<file path="config.mk">
export PLATFORM = ihp-sg13g2
export DESIGN_NAME = denormalizer
export DESIGN_NICKNAME = d
export VERILOG_FILES = /design/src/rtl/norm_pkg.sv /design/src/rtl/denorm_mac.sv /design/src/rtl/denormalizer.sv
export SDC_FILE = /design/constraint.sdc
export NUM_CORES = 1
export LEC_CHECK = 0
export BUFFER_PORTS_ARGS = -buffer_cell sg13g2_buf_2
export CAP_MARGIN = 5
export CORE_UTILIZATION = 40
export CTS_BUF_LIST = sg13g2_buf_16
export DETAILED_ROUTE_END_ITERATION = 8
export SYNTH_ARGS = -nofsm -noshare
export SYNTH_HDL_FRONTEND = slang
export SYNTH_SLANG_ARGS = --single-unit
</file>
<file path="constraint.sdc">
create_clock -name i_clk -period 7.3 [get_ports i_clk]
set_input_delay 0.365 -clock i_clk [delete_from_list [all_inputs] [get_ports i_clk]]
set_output_delay 0.365 -clock i_clk [all_outputs]
set_load 0.03 [all_outputs]
</file>
<file path="src/rtl/norm_pkg.sv">
// Shared constants for the sensor normalize/denormalize pair: channel count,
// fixed-point format and per-channel statistics.
package norm_pkg;

  localparam int NCH       = 8;
  localparam int FRAC_BITS = 8;

  // Per-channel offsets are signed, spreads are unsigned.
  localparam logic signed [15:0] MEAN [0:7] = '{
    16'sh0305, -16'sh0058, 16'sh0101, 16'sh013E,
    16'sh0144,  16'sh014E, 16'sh0154, 16'sh0133
  };

  localparam logic [15:0] STD [0:7] = '{
    16'h01F1, 16'h00FD, 16'h0110, 16'h0013,
    16'h002D, 16'h002B, 16'h0024, 16'h0029
  };

  typedef enum logic [1:0] {
    IDLE = 2'd0,
    CALC = 2'd1,
    DONE = 2'd2
  } state_t;

endpackage

</file>
<file path="src/rtl/denorm_mac.sv">
// Combinational denormalize datapath for one channel:
// sat16(round(norm * std) + mean).
module denorm_mac #(
  parameter int FRAC_BITS = norm_pkg::FRAC_BITS
) (
  input  logic [15:0] norm,
  input  logic [15:0] std,
  input  logic [15:0] mean,
  output logic [15:0] result
);

  localparam logic signed [32:0] ROUND_HALF = 33'sd1 <<< (FRAC_BITS - 1);

  logic signed [32:0] product;
  logic signed [32:0] rounded;
  logic signed [32:0] shifted;
  logic signed [33:0] sum;

  // std is zero-extended so it is treated as unsigned in the signed multiply.
  always_comb begin
    product = $signed(norm) * $signed({1'b0, std});
    rounded = product + ROUND_HALF;
    shifted = rounded >>> FRAC_BITS;
    sum     = $signed({shifted[32], shifted}) + $signed({{18{mean[15]}}, mean});
    if (sum > 34'sd32767)
      result = 16'h7FFF;
    else if (sum < -34'sd32768)
      result = 16'h8000;
    else
      result = sum[15:0];
  end

endmodule

</file>
<file path="src/rtl/denormalizer.sv">
// Captures a bank of Q8.8 normalized values and denormalizes them one channel
// per cycle through a single shared datapath.
module denormalizer #(
  parameter int NCH       = norm_pkg::NCH,
  parameter int FRAC_BITS = norm_pkg::FRAC_BITS
) (
  input  logic        i_clk,
  input  logic        i_rst,
  input  logic        i_start,
  input  logic [15:0] i_norm [NCH],
  output logic [15:0] o_data [NCH],
  output logic        o_busy,
  output logic        o_finished
);

  import norm_pkg::*;

  localparam int CW = (NCH > 1) ? $clog2(NCH) : 1;

  state_t        state;
  state_t        state_next;
  logic [CW-1:0] cnt;
  logic [15:0]   bank [NCH];
  logic [15:0]   mac_out;
  logic          last;

  assign last = (cnt == CW'(NCH - 1));

  denorm_mac #(
    .FRAC_BITS(FRAC_BITS)
  ) u_mac (
    .norm  (bank[cnt]),
    .std   (STD[cnt]),
    .mean  (MEAN[cnt]),
    .result(mac_out)
  );

  always_ff @(posedge i_clk) begin
    if (i_rst)
      state <= IDLE;
    else
      state <= state_next;
  end

  always_comb begin
    state_next = state;
    case (state)
      IDLE:    if (i_start) state_next = CALC;
      CALC:    if (last)    state_next = DONE;
      DONE:    state_next = IDLE;
      default: state_next = IDLE;
    endcase
  end

  always_comb begin
    o_busy = (state != IDLE);
  end

  // Capture bank, channel counter and result registers; reset aborts a run.
  always_ff @(posedge i_clk) begin
    if (i_rst) begin
      cnt        <= '0;
      o_finished <= 1'b0;
      bank       <= '{default: '0};
      o_data     <= '{default: '0};
    end else begin
      o_finished <= 1'b0;
      case (state)
        IDLE: begin
          if (i_start) begin
            bank <= i_norm;
            cnt  <= '0;
          end
        end
        CALC: begin
          o_data[cnt] <= mac_out;
          cnt         <= cnt + 1'b1;
          if (last)
            o_finished <= 1'b1;
        end
        default: ;
      endcase
    end
  end

endmodule

</file>
* Word level (Yosys, flattened, before mapping)
Memory sizes are Yosys's and may differ from the RTL's.
Cells that the tools add are included.
** Word-level totals
- Bits in registers :: 262
- ROM bits :: 256
- Input bits :: 131
- Output and inout bits :: 130
- Logic and storage cells :: 61
- Memories kept :: 2
** Operators by class
- Add/sub/neg operators :: 3
- Multiply operators :: 1
- Magnitude comparators :: 4
- Eq/ne operators :: 4
- Mux-type cells :: 18
- Bitwise operators :: 2
- Reduce and logical (&&, ||, !) cells :: 8
** Memory list
- (name not given) :: depth 8, bits a word 16, rd ports 1, clocked after memory_dff 0, write ports 0, RTL line denormalizer.sv:34 : .mean (MEAN[cnt]),
- (name not given) :: depth 8, bits a word 16, rd ports 1, clocked after memory_dff 0, write ports 0, RTL line denormalizer.sv:33 : .std (STD[cnt]),
** Operator list (number)
- $mux W16 :: 9
- $bwmux W128 :: 1
- $bmux W16 S3 :: 1
- $demux W16 S3 :: 1
- $gt A34 B16 Y1 const B :: 1
- $lt A34 B16 Y1 const B :: 1
- $add A33 B9 Y33 const B :: 1
- $mul A16 B17 Y33 :: 1
- $add A25 B16 Y26 :: 1
- $pmux W3 S2 :: 1
- $reduce_and A2 Y1 :: 3
- $ge A4 B4 Y1 const B :: 1
- $lt A4 B1 Y1 const B :: 1
- $mux W2 :: 2
- $ne A2 B2 Y1 const B :: 2
- $not A3 Y4 :: 1
- $pmux W2 S2 :: 1
- $reduce_bool A2 Y1 :: 2
- $add A3 B1 Y3 const B :: 1
- $eq A3 B3 Y1 const B :: 1
- $mux W3 :: 1
- $eq A2 B1 Y1 const B :: 1
- $logic_not A2 Y1 :: 1
- $reduce_or A2 Y1 :: 1
- other kinds (3) :: 3

* Depth between registers and ports, before layout
Gate-level depths: netlist of run 1.
- Word-level depth :: 11
- Mapped depth :: 44
- Mapped depth without buffers :: 25

* By module
Synthesis of run 1 repeated with hierarchy kept, for this count alone.
** Unflattened totals
- Cell total of the unflattened synthesis :: 3753
- Area, all modules :: 50678.6 µm²
** By module, submodules not included
- denorm_mac :: times used 1, cells each 2591, area an instance 27419.9 µm², sequential area each 0.0 µm²
- denormalizer :: times used 1, cells each 1162, area an instance 23258.8 µm², sequential area each 12835.1 µm²

* Least setup slack after synthesis of run 1
OpenSTA, ideal clock, no wires.
- Kind :: reg2reg
- Start point :: register cnt[0]
- End point :: register o_data[75] (netlist bit)
- Library setup time :: 125 ps
- Arrival :: 4618 ps
- Data required time :: 7175 ps
- Path slack :: 2558 ps
- Cell stages (with the launch flop) :: 40
- Buffers on the path :: 14
- Period minus slack after synthesis :: 4742 ps
- Cell sequence :: dfrbpq_1 > buf_16 > mux2_2 > buf_2 > mux4_1 > buf_1 > nand3_1 > nand3_1 > mux2_1 > buf_2 > a21o_1 > buf_2 > and2_1 > buf_2 > xnor2_1 > xor2_1 > xnor2_1 > xnor2_1 > [... 4 more ...] > o21ai_1 > buf_1 > a221oi_1 > a22oi_1 > buf_4 > a22oi_1 > buf_8 > a21oi_2 > nor4_2 > nand3_1 > buf_4 > nand2_2 > buf_8 > a221oi_1 > buf_4 > buf_8 > or4_1 > a21oi_2
** Between the ends
- Word-level cells in the longest chain between the ends :: 11
- Elaborated cells between the ends (all ways) :: 23
- Classes of those cells :: add/sub: 2; mul: 1; order compare: 4; mux: 12; bitwise: 1; reduce/logical: 1; memory: 2
** RTL lines
- from (decl) :: RTL line denormalizer.sv:22 : logic [CW-1:0] cnt;
- from (signal assigned) :: RTL line denormalizer.sv:77 : cnt <= cnt + 1'b1;
- $not A3 Y4 (implied by the code) (*)
- $mem_v2 Z8 W16 or $bmux W16 S3 (tied branches)
- $mux W16, on equally long branches (2 in a row) :: RTL line denormalizer.sv:33, denormalizer.sv:32
- $mul A16 B17 Y33 :: RTL line denorm_mac.sv:21 : product = $signed(norm) * $signed({1'b0, std});
- $add A33 B9 Y33 :: RTL line denorm_mac.sv:22 : rounded = product + ROUND_HALF;
- $add A25 B16 Y26 :: RTL line denorm_mac.sv:24 : sum = $signed({shifted[32], shifted}) + $signed({{18{mean[15]}}, mean});
- $lt A34 B16 Y1 :: RTL line denorm_mac.sv:27 : else if (sum < -34'sd32768)
- $mux W16 :: RTL line denorm_mac.sv:27
- $mux W16 :: RTL line denorm_mac.sv:25 : if (sum > 34'sd32767)
- $bwmux W128 (*) :: RTL line denormalizer.sv:76 : o_data[cnt] <= mac_out;
- to (signal, indexed assignment) :: RTL line denormalizer.sv:76
- to (decl) :: RTL line denormalizer.sv:11 : output logic [15:0] o_data [NCH],
Mark *: on every way between the ends. The rest lies on a longest branch, timed or not. The select of a mux whose other input is x is not followed.
A chain may end at the register's enable or synchronous reset.

* Final worst setup path of run 1
- Start point :: register cnt[2]
- End point :: register o_data[97] (netlist bit)
Same word-level chain as after synthesis.

==> impl.org, run 1 <==
** Worst setup path
- The slowest stage of the critical path belongs to the cell sg13g2_a221oi_1.
- Category of the most critical setup path :: reg2reg
- WP data arrival :: 6.75 ns
- Setup crit end kind :: flop
- The worst setup path is launched from a flop.
- Worst stage delay on the critical path :: ~0.47 ns
- Register-to-register setup slack :: around 0.71 ns
- In this run the worst path has a maximum fanout of 8.
- Worst endpoint required time :: 7.46 ns

** Pwr
- Combinational logic burns 34.3% of the power.
- IR analysis of the VDD net gives a maximum drop of 6798 uV.
- Power Internal :: 3.626 mW
- P per Cell Area :: 118.9 nW/um^2
- Switching pwr :: 1.711 mW
- Sequential power share :: 38.6%
- Of the total power, the share spent switching nets is between 30% and 40%.
- Leakage Power :: 3614 nW
- Clock share of power :: 27.1%

** STA
- Number of max-fanout violations in the final report :: 0
- Setup violations, final :: 0
- The final count of pins violating max slew was 0.
- Unrepaired setup endpoints after global routing :: false
- Between clock sinks in the finished design, the worst skew comes to 0.01584 ns.
- Setup TNS Final :: 0 ns
- Worst slew slack as a fraction of its limit :: roughly three quarters
- Derived from the worst setup path, the maximum achievable clock frequency is 0.1518 GHz.
- Worst Tran Pin Value :: 0.6430 ns
- The clock period could shrink to 6.586 ns.
- Dividing the final minimum period by the clock period gives 90.22%.
- The count of endpoints failing hold in the final timing report is 0.

** Logic synthesis
- Post-synthesis sequential area ratio :: approximately a third
- Unique masters post-synth :: between 40 and 50
- Area contributors post-synth :: sg13g2_dfrbpq_1 (32%), sg13g2_nand2_1 (9.9%), sg13g2_a21oi_1 (9.1%)
- The synthesized design contains 262 register bits.
- sg13g2_nand2_1 is the most common cell in the netlist.
- Per-instance average area after synthesis :: 13.39 sq um
- Summing every instance area after synthesis gives slightly above 40,000 sq um.
- Synthesis handed over a netlist of 3,037 instances.
- Top FF cell, synth :: sg13g2_dfrbpq_1
- The commonest cells after synthesis are sg13g2_nand2_1 (552), sg13g2_a21oi_1 (409), sg13g2_dfrbpq_1 (262).
- Summed over all instances, the cell type with the most area after synthesis is sg13g2_dfrbpq_1.
- Proportion of netlist area held by the largest area contributor :: 31.57%
- For this run, the number of Yosys warnings is 1.

** Final layout
- The post-route netlist has 10.32% of its cells at a drive strength greater than 1.
- Number of antenna cells inserted :: 0
- Total Nets Final :: 3,575
- Area delta synth->final :: 10.45%
- Final standard cell utilization of the core :: around 45%

** GRT
- Metal3 Resource Use GR :: between 15 and 20%
- In this run the most used layer during global routing was Metal2.
- Global router's overall resource usage :: 10.50%
- Global-route wire length before repair :: 154.4 mm
- Initial antenna violation count :: 0
- Metal4 global-route usage :: 0.4074%
- Pin count of the biggest net entering global routing :: 9
- Remaining Overflow, GRT :: 0
- The via count of the first global-routing pass is 21,830.
- Global routing usage on Metal2 :: 23.88%

** Route
- After the first detailed-routing iteration, the DRC count stood at 1,427.
- Length of routed Metal4 wiring :: 5.388 mm
- The detail route stage leaves a number of antenna-violating nets equal to 0.
- After detailed routing, the number of remaining DRC violations is 0.
- Dividing the detail-routed wire length by the instance count gives approximately 30 um.
- The first detailed-routing pass ran for 5 iterations.
- Vias per cell :: 6.353
- Total routed wirelength :: 103.8 mm
- Summed over all nets, wire length on Metal3 after detailed routing comes to between 40 and 50 mm.
- The routed layout has 21,920 vias.
- For this block, wires on Metal2 add up to a little under 50 mm.

** Hold path
- Class of the tightest hold or removal check :: in2reg

** Clock tree
- Maximum level of the CTS H-tree :: 3
- TritonCTS built the clock tree.
- The later pin in the worst-skew pair is clocked with a latency of slightly below 0.3 ns.
- Cells resized by post-CTS repair :: 0
- Clock-pin slew reported for the worst setup and hold paths after clock tree synthesis :: 0.02 ns
- The root buffer cell chosen for the clock tree is sg13g2_buf_16.
- The longest clock path from root to sink contains 3 buffers.
- TritonCTS buffer count :: 42
- Cts hold-fix bufs :: 0
- Post-CTS setup repair buffer count :: 0
- Sink Count :: 262

** Run status
- Status :: completed

** Placement
- Detail Placement HPWL :: 86.42 mm
- The congestion estimate from routability-driven global placement came to 0.5564.
- Buffers placed on the I/O ports in this run total 260.

** Floorplanning
- Effective utilization at floorplan :: 40.72%
- Area of the core :: 99,840 sq um
- Total die area :: 125,200 sq um
- Die height :: 353.8 um
- For this design the top-level I/O count stands at 261.
- For this floorplan the total number of well-tap instances is 0.
- Site row count :: between 80 and 90
- DIE WIDTH :: approximately 350 um

** Flow run
- Across the run, the number of max-cap violations was 0.
## power groups by stage
stage	Combinational [mW]	Sequential, mW	Clock (mW)
global route	2.00	2.07	1.50
CTS	1.81	2.06	1.45
floorplan	1.43	2.09	0
detailed placement	1.80	2.08	0
global placement	1.79	2.08	0
finish	1.83	2.06	1.45
## worst max-delay path: cells and delay by family (launching register included)
kind / cells / cell delay (ns)
AO/OA/AOI/OAI: 11 / 2.48
AND/OR/NAND/NOR: 7 / 1.28
XOR/XNOR: 5 / 1.13
buffers and inverters: 5 / 1.00
flip-flops: 1 / 0.23
multiplexers: 2 / 0.33
## kinds of logic (layout without fill, tap and decap cells)
logic type / Yosys count / count (layout) / share of synthesized area, %
flops: 262 / 262 / 31.57
simple gates: 1208 / 1208 / 25.13
compound gates: 792 / 792 / 19.62
buf+inv: 444 / 596 / 10.30
other cells: 1 / 262 / 0.01785
mux: 133 / 133 / 6.337
xor+xnor: 197 / 197 / 7.033
## cell usage in the layout (no fill, tap or decap), types with 123 or more instances in the layout
master	n
sg13g2_o21ai_1	167
sg13g2_nor2_1	164
sg13g2_mux2_1	123
sg13g2_nand2_1	552
sg13g2_xnor2_1	142
sg13g2_a21oi_1	409
sg13g2_buf_2	263
sg13g2_tiehi	262
sg13g2_buf_1	208
sg13g2_dfrbpq_1	262
## metal layers
layer	up-vias	share of wire [%]
Metal1	11070	-
Metal2	10130	47
Metal3	690	48
Metal4	28	5.2
Metal5	-	0.25
## layout make-up
cell class	count	area, sq um
Fill cell	6234	54940
Multi-Input combinational cell	2330	23630
Sequential cell	262	12840
Timing Repair Buffer	471	3896
Clock buffer	49	2223
Tie cell	262	1901
Inverter	75	413.7
Clock inverter	1	7.258
## path summary, 6_finish.rpt
check	from	to	cells past startpoint
max	cnt[2]$_SDFFE_PP0P_	o_data[97]$_SDFFE_PP0P_	30
min	i_norm[32]	bank[32]$_SDFFE_PP0P_	3
max reg2reg	cnt[2]$_SDFFE_PP0P_	o_data[97]$_SDFFE_PP0P_	30
min reg2reg	o_data[98]$_SDFFE_PP0P_	o_data[98]$_SDFFE_PP0P_	2
## flip-flops by register name, indices dropped and copies added, names as in the netlist
| register | cells |
|---|---|
| o_finished | 1 |
| state | 2 |
| cnt | 3 |
| bank | 128 |
| o_data | 128 |
## stage by stage
stage | std cells | total power [mW] | hold WS [ns] | instance area, sq um | setup WS (ns)
after floorplan | 3298 | 3.514 | 0.2764 | 42550 | 2.558
after global placement | 3400 | 3.865 | 0.2859 | 42680 | 1.013
after detailed placement | 3400 | 3.877 | 0.2897 | 42680 | 0.8315
after CTS | 3450 | 5.318 | 0.1684 | 44910 | 0.7870
after global routing | 3450 | 5.573 | 0.1806 | 44910 | 0.07079
final | 3450 | 5.341 | 0.2550 | 44910 | 0.7142
Power figures use the tool's default switching activity.
==> run 2, diff against run 1 <==
- ABC_AREA: not set -> 1
- CORE_MARGIN: not set -> 25
==> impl.org, run 2 <==
** Floorplanning
- Tap cells :: 0
- The die covers ~120,000 sq um.
- The initialized floorplan defines 79 standard-cell rows.
- The core region is 89,730 sq um.
- Once the floorplan was initialized, standard cells occupied 40.41% of the core.
- DIE WIDTH :: about 350 um
- Die height :: 351.1 um
- Number of top-level pins :: 261

** Final layout
- The library cell used most frequently in the layout, excluding fill and tap cells, is sg13g2_inv_1.
- After filler insertion, the fill cell instance count of the layout stands at 5,610.
- Cells with a size suffix above 1 make up around 18% of the layout.
- Number of antenna cells inserted :: 0
- Total area of multi-input combinational cells :: 18,150 sq um
- The finished cells cover 41,050 sq um.
- Across the whole layout, storage elements account for around 13,000 sq um.
- The largest registers in the layout are bank: 128 flops, o_data: 128 flops, cnt: 3 flops.
- Most frequent cells in the layout :: sg13g2_inv_1 (418), sg13g2_a21oi_1 (347), sg13g2_nand2_1 (323)
- Area delta synth->final :: 13.21%
- Total Nets Final :: 3,429

** Logic synthesis
- The commonest cells after synthesis are sg13g2_inv_1 (416), sg13g2_a21oi_1 (347), sg13g2_nand2_1 (323).
- Per-instance average area after synthesis :: 13.24 sq um
- The cell area that synthesis handed to floorplanning was 36,260 sq um.
- For this run, the leading register cell type out of synthesis is sg13g2_dfrbpq_1.
- Number of flip-flops and latches in the synthesized netlist :: ~260
- Top-count cell post-synth :: sg13g2_inv_1
- Area contributors post-synth :: sg13g2_dfrbpq_1 (35%), sg13g2_a21oi_1 (8.7%), sg13g2_nand2_1 (6.5%)
- Post-synthesis sequential area ratio :: between 30% and 40%
- Unique masters post-synth :: 36
- Post-Syn Instances :: roughly 2,700
- Syn. warnings :: 1
- Proportion of netlist area held by the largest area contributor :: 35.40%
- Cell accounting for the most synthesized area :: sg13g2_dfrbpq_1

** STA
- At the pin with the least slew margin, the transition time is ~0.6 ns.
- Final worst path period share :: 85.44%
- The max-fanout violation count was 0.
- Count of final hold-check violations :: 0
- Based on the critical path, the design can be clocked at up to 0.1603 GHz.
- Worst hold slack across all endpoints :: 0.2504 ns
- Setup repair after global routing left no endpoint under its margin.
- On the final layout, the worst clock skew is 0.008681 ns.
- Period minus WS final :: 6.237 ns
- Worst slew slack as a fraction of its limit :: 76.12%
- Setup TNS Final :: 0 ns
- The final count of pins violating max slew is 0.
- Setup violations, final :: 0

** Placement
- Detail Placement HPWL :: 69.02 mm
- Routability-driven placement finished with a final weighted congestion of 0.5643.
- Total of buffers placed on input and output ports :: 260
- The placed instances occupy a cell area of just under 40,000 sq um.

** Worst setup path
- Critical Path Source Type :: flop
- Along the worst path, the maximum fanout reaches 8.
- The worst setup path is captured at a flop.
- In this design, the stage delay of the slowest critical-path cell is approximately 0.5 ns.
- Crit-path most repeated cell :: sg13g2_nand2_2
- Cell with the largest stage delay on the worst path :: sg13g2_nand4_1
- The worst setup path is of the reg2reg kind.
- Worst endpoint required time :: 7.46 ns
- At the worst endpoint, the arrival time is 6.39 ns.

** GRT
- The first global-routing pass estimated 123.3 mm of wire.
- Entering global routing, the biggest net connects 9 pins.
- The via count of the first global-routing pass is 18,060.
- Global router's overall resource usage :: roughly 8.6%
- Remaining Overflow, GRT :: 0
- Initial antenna violation count :: 0

** Run status
- The flow ran to the end, and the final reports show no timing, DRC or antenna violations.

** Route
- The first detailed-routing pass took 5 iterations.
- Total DRC errors in the routed layout :: 0
- After detailed routing, the total wire length is 82.33 mm.
- WL per Instance :: 24.91 um
- In this run the remaining antenna-violating nets after routing total 0.
- After detailed routing, the number of vias per cell comes to 5.335.
- For this block, the initial DRC count from the detailed router was roughly 830.
- For this block, the via count after detailed routing is 17,630.

** Clock tree
- In this run the deepest clock path goes through 3 buffers.
- After clock tree synthesis, the repair step resized 0 gates.
- After clock tree synthesis, the flow added hold-fix buffers numbering 0.
- After clock tree synthesis, the setup repair step added 0 buffers.
- TritonCTS built the clock tree.
- Maximum level of the CTS H-tree :: 3
- In this run, CTS created clock tree buffers numbering 42.
- Sink Count :: 262
- Clock-pin slew was measured on the worst setup and hold paths at 0.02 ns.
- The root buffer cell chosen for the clock tree is sg13g2_buf_16.
- The later pin in the worst-skew pair is clocked with a latency of 0.28 ns.

** Pwr
- Leakage Power :: 3222 nW
- For this design the ratio of total power to cell area is 179.8 nW/um^2.
- IR analysis of the VDD net gives a maximum drop of 28,330 uV.

** Hold path
- The path class of the tightest hold or removal check is in2reg.

** Flow run
- Number of maximum-capacitance violations :: 0
run 2: cell count changes after synthesis, moves of 58 or more:
cell,delta
sg13g2_buf_1,-153
sg13g2_nand2_1,-229
sg13g2_nor2b_2,+140
sg13g2_nand2_2,+73
sg13g2_o21ai_1,+60
sg13g2_a22oi_1,-70
sg13g2_buf_2,-58
sg13g2_nor2b_1,+94
sg13g2_and2_1,-58
sg13g2_mux2_1,-123
sg13g2_a21oi_1,-62
sg13g2_a221oi_1,-61
sg13g2_inv_1,+342
run 2: worst max-delay path: cells and delay by family, from the launching register on:
kind / cells / cell delay, ns
simple gates: 26 / 3.36
buf+inv: 7 / 1.10
xor+xnor: 4 / 0.80
compound gates: 4 / 0.53
flops: 1 / 0.32
run 2: area by class of cell:
cell class,count,share of cell area (%)
flip-flops and latches,262,31.27
multi-input cells,1885,44.22
tie cells,262,4.632
inverters,431,5.963
clock inverters,2,0.02652
clock buffers,49,5.415
repair buffers,414,8.469
run 2: stage by stage:
| step | setup slack [ns] | power, mW | util [%] | std cells |
|---|---|---|---|---|
| floorplan | 2.919 | 5.777 | - | 3000 |
| CTS | 0.9681 | 7.405 | 45.75 | 3305 |
| global placement | 1.201 | 5.919 | 43.26 | 3254 |
| global route | 0.2661 | 7.900 | 45.75 | 3305 |
| finish | 1.063 | 7.379 | 45.75 | 3305 |
| detailed placement | 1.016 | 5.971 | 43.26 | 3254 |
run 2: final timing paths:
check                              start                      end  slack (ns)  cells after the start
hold / removal               i_norm[115]   bank[115]$_SDFFE_PP0P_        0.25                      3
setup reg to reg     cnt[0]$_SDFFE_PP0P_  o_data[42]$_SDFFE_PP0P_        1.06                     41
hold reg to reg   bank[108]$_SDFFE_PP0P_   bank[108]$_SDFFE_PP0P_        0.29                      2
setup / recovery     cnt[0]$_SDFFE_PP0P_  o_data[42]$_SDFFE_PP0P_        1.06                     41
run 2: logic make-up (layout without fill, tap and decap cells):
logic type,after synthesis,in the layout,share of synthesized area (%)
AO/OA/AOI/OAI,609,609,15.67
flip-flops,262,262,35.40
XOR/XNOR,197,197,7.887
buffers and inverters,591,896,14.51
other,1,262,0.02002
AND/OR/NAND/NOR,1079,1079,26.51
run 2: power by group:
group / internal [mW] / switching [mW] / total (mW)
Clock: 0.976 / 0.456 / 1.43
Combinational: 1.21 / 2.64 / 3.85
Sequential: 2.06 / 0.0342 / 2.09
Total: 4.25 / 3.13 / 7.38
run 2: per-layer routing:
layer   global-route usage (%)  wire [um]  up-vias
Metal1                       -          -     9594
Metal2                   19.82      40640     7761
Metal3                   15.07      39280      269
Metal4                 0.09293       2369        8
Metal5                       0         41        -
==> run 3, diff against run 2 <==
- CORE_MARGIN: 25 -> not set
- PLACE_DENSITY: not set -> 0.63
==> impl.org, run 3 (synthesis results as in run 2) <==
** Run status
- Status :: completed

** Final layout
- Most common cell after layout, fill and taps aside :: sg13g2_inv_1
- Number of antenna cells inserted :: 0
- In the final design database the tool counted about 3,400 nets.
- Measured on the finished design, the core utilization comes to 45.78%.
- Area delta synth->final :: 13.30%
- Leaving out fill and tap cells, the most frequent cells in the layout are sg13g2_inv_1 (416), sg13g2_a21oi_1 (347), sg13g2_nand2_1 (323).
- In the final layout, the registers with the most flip-flops are bank: 128 flops, o_data: 128 flops, cnt: 3 flops.
- The post-route netlist has 17.80% of its cells at a drive strength greater than 1.
- Finished Layout Cells :: roughly 3,300

** Route
- Vias post-DR :: 17,870
- Count of TritonRoute iterations in the first routing pass :: 5
- After detailed routing, the number of remaining DRC violations is 0.
- Summed over all layers, the routed wires come to between 70 and 80 mm.
- Using the TritonRoute via totals, the vias-per-cell ratio works out to 5.400.
- Number of antenna-violating nets in the routed design :: 0
- After detailed routing, the average wire length per cell comes to 23.72 um.
- Initial drt markers :: 871

** STA
- Number of max-fanout violations in the final report :: 0
- Final worst path period share :: 82.55%
- Between clock sinks in the finished design, the worst skew comes to about 0.011 ns.
- The final count of pins violating max slew was 0.
- Setup violations remaining at the end of the flow were counted as 0.
- Period minus WS final :: 6.026 ns
- Worst slew slack as a fraction of its limit :: around four fifths
- Count of final hold-check violations :: 0
- For the pin with the worst max-slew slack, the measured transition is around 0.53 ns.
- Setup TNS Final :: 0 ns
- Static timing analysis puts the maximum clock frequency at between 0.15 and 0.2 GHz.
- Unrepaired setup endpoints after global routing :: false

** Worst setup path
- The most numerous cell type found on the critical path is sg13g2_nand2_1.
- Start of the worst register-to-register path :: cnt[1]$_SDFFE_PP0P_
- Setup crit end kind :: flop
- Critical Path Source Type :: flop
- Category of the most critical setup path :: reg2reg
- Data on the critical path arrives at its endpoint at 6.18 ns.
- Worst-path maximum fanout :: 8
- Register-to-register setup slack :: 1.27 ns
- Cell with the largest stage delay on the worst path :: sg13g2_nand4_1
- Launching instance or port of the critical path :: cnt[1]$_SDFFE_PP0P_
- Worst endpoint required time :: 7.46 ns
- On the worst path, the slowest cell contributes a delay of roughly 0.48 ns.

** Clock tree
- CTS placed an instance of sg13g2_buf_16 at the clock tree root.
- Cells resized by post-CTS repair :: 0
- TritonCTS buffer count :: 42
- The clock reaches the later pin of the worst-skew pair after around 0.28 ns.
- Cts hold-fix bufs :: 0
- Sink Count :: 262
- After clock tree synthesis, the clock-pin slew on the worst setup and hold paths is around 0.03 ns.
- Post-CTS timing repair inserted 0 buffers for setup.
- Bufs on Longest Clock Path :: 3
- TritonCTS clock tree :: done
- Maximum level of the CTS H-tree :: 3

** Flow run
- Number of maximum-capacitance violations :: 0

** GRT
- Global-route wire length before repair :: 118.4 mm
- Global router's overall resource usage :: 8.905%
- Entering global routing, the biggest net connects 9 pins.
- Vias in the first global route :: between 15,000 and 20,000
- Initial antenna violation count :: 0
- Summed over all layers, the global routing overflow is 0.

** Pwr
- Switching Fraction :: 42.17%
- Clock share of power :: 19.7%
- Leakage Power :: 3221 nW
- Switching pwr :: a little over 3 mW
- Power Internal :: 4.245 mW
- Combinational share of power :: 51.9%
- Max VDD drop :: 21,190 uV
- The share of total power dissipated in sequential elements is 28.5%.
- P per Cell Area :: 178.8 nW/um^2

** Floorplanning
- The die is between 300 and 400 um tall.
- Tap cells :: 0
- Site row count :: 79
- Total die area :: about 110,000 sq um
- Area of the core :: 89,730 sq um
- In this run the count of I/O pins placed on the die edge is between 200 and 300.
- The initial utilization of the core area, before any placement, comes to 40.41%.
- From left edge to right edge, the die measures 336.1 um.

** Hold path
- The worst hold path begins at i_norm[100].
- The worst hold path belongs to the class in2reg.

** Placement
- Placed insts :: 3,259
- At the end of routability-driven placement, the weighted congestion stood at 0.5570.
- Port buffering added 260 buffers.
- The HPWL after detailed placement is 65.13 mm.
[run 3: cell types whose count changed in the layout (fill, tap and decap cells not counted)]
| cell | previous run | this run |
|---|---|---|
| sg13g2_inv_1 | 418 | 416 |
| sg13g2_inv_2 | 5 | 6 |
| sg13g2_buf_1 | 154 | 159 |
[run 3: path summary, 6_finish.rpt]
| check | to | depth (start not counted) |
|---|---|---|
| max | o_data[8]$_SDFFE_PP0P_ | 40 |
| min | bank[100]$_SDFFE_PP0P_ | 3 |
| max reg2reg | o_data[8]$_SDFFE_PP0P_ | 40 |
| min reg2reg | bank[126]$_SDFFE_PP0P_ | 2 |
[run 3: final cells by class]
type                            count  area [sq um]
Fill cell                        5628         48650
Multi-Input combinational cell   1885         18150
Sequential cell                   262         12840
Timing Repair Buffer              419          3513
Inverter                          431          2448
Clock buffer                       49          2223
Tie cell                          262          1901
Clock inverter                      1         7.258
[run 3: power by group through the flow]
stage / logic [mW] / registers (mW) / clock network, mW
floorplan: 3.65 / 2.12 / 0
global placement: 3.82 / 2.10 / 0
detailed placement: 3.86 / 2.11 / 0
CTS: 3.87 / 2.09 / 1.45
global route: 4.27 / 2.10 / 1.51
finish: 3.81 / 2.09 / 1.45
[run 3: per-layer routing]
| metal | part of all wire, % | vias to the layer above | wire length [um] | global-route usage (%) |
|---|---|---|---|---|
| Metal4 | 2.9 | 0 | 2277 | 0.1013 |
| Metal5 | 0 | - | 0 | 0 |
| Metal1 | - | 9607 | - | - |
| Metal2 | 50 | 7973 | 39620 | 20.77 |
| Metal3 | 47 | 287 | 36580 | 15.21 |
[run 3: worst max-delay path: cells and delay by family, from the launching register on]
family	cells	cell delay, ns
compound gates	6	0.98
xor+xnor	3	0.45
simple gates	29	3.59
buf+inv	2	0.51
flops	1	0.33
[run 3: through the flow]
| stage | total power, mW | setup WS (ns) | hold slack (ns) | area, sq um |
|---|---|---|---|---|
| after floorplan | 5.777 | 2.919 | 0.2666 | 38150 |
| after global routing | 7.881 | 0.6101 | 0.2043 | 41080 |
| after detailed placement | 5.967 | 1.261 | 0.2833 | 38850 |
| final | 7.346 | 1.274 | 0.2567 | 41080 |
| after global placement | 5.927 | 1.413 | 0.2809 | 38850 |
| after CTS | 7.415 | 1.240 | 0.2002 | 41080 |
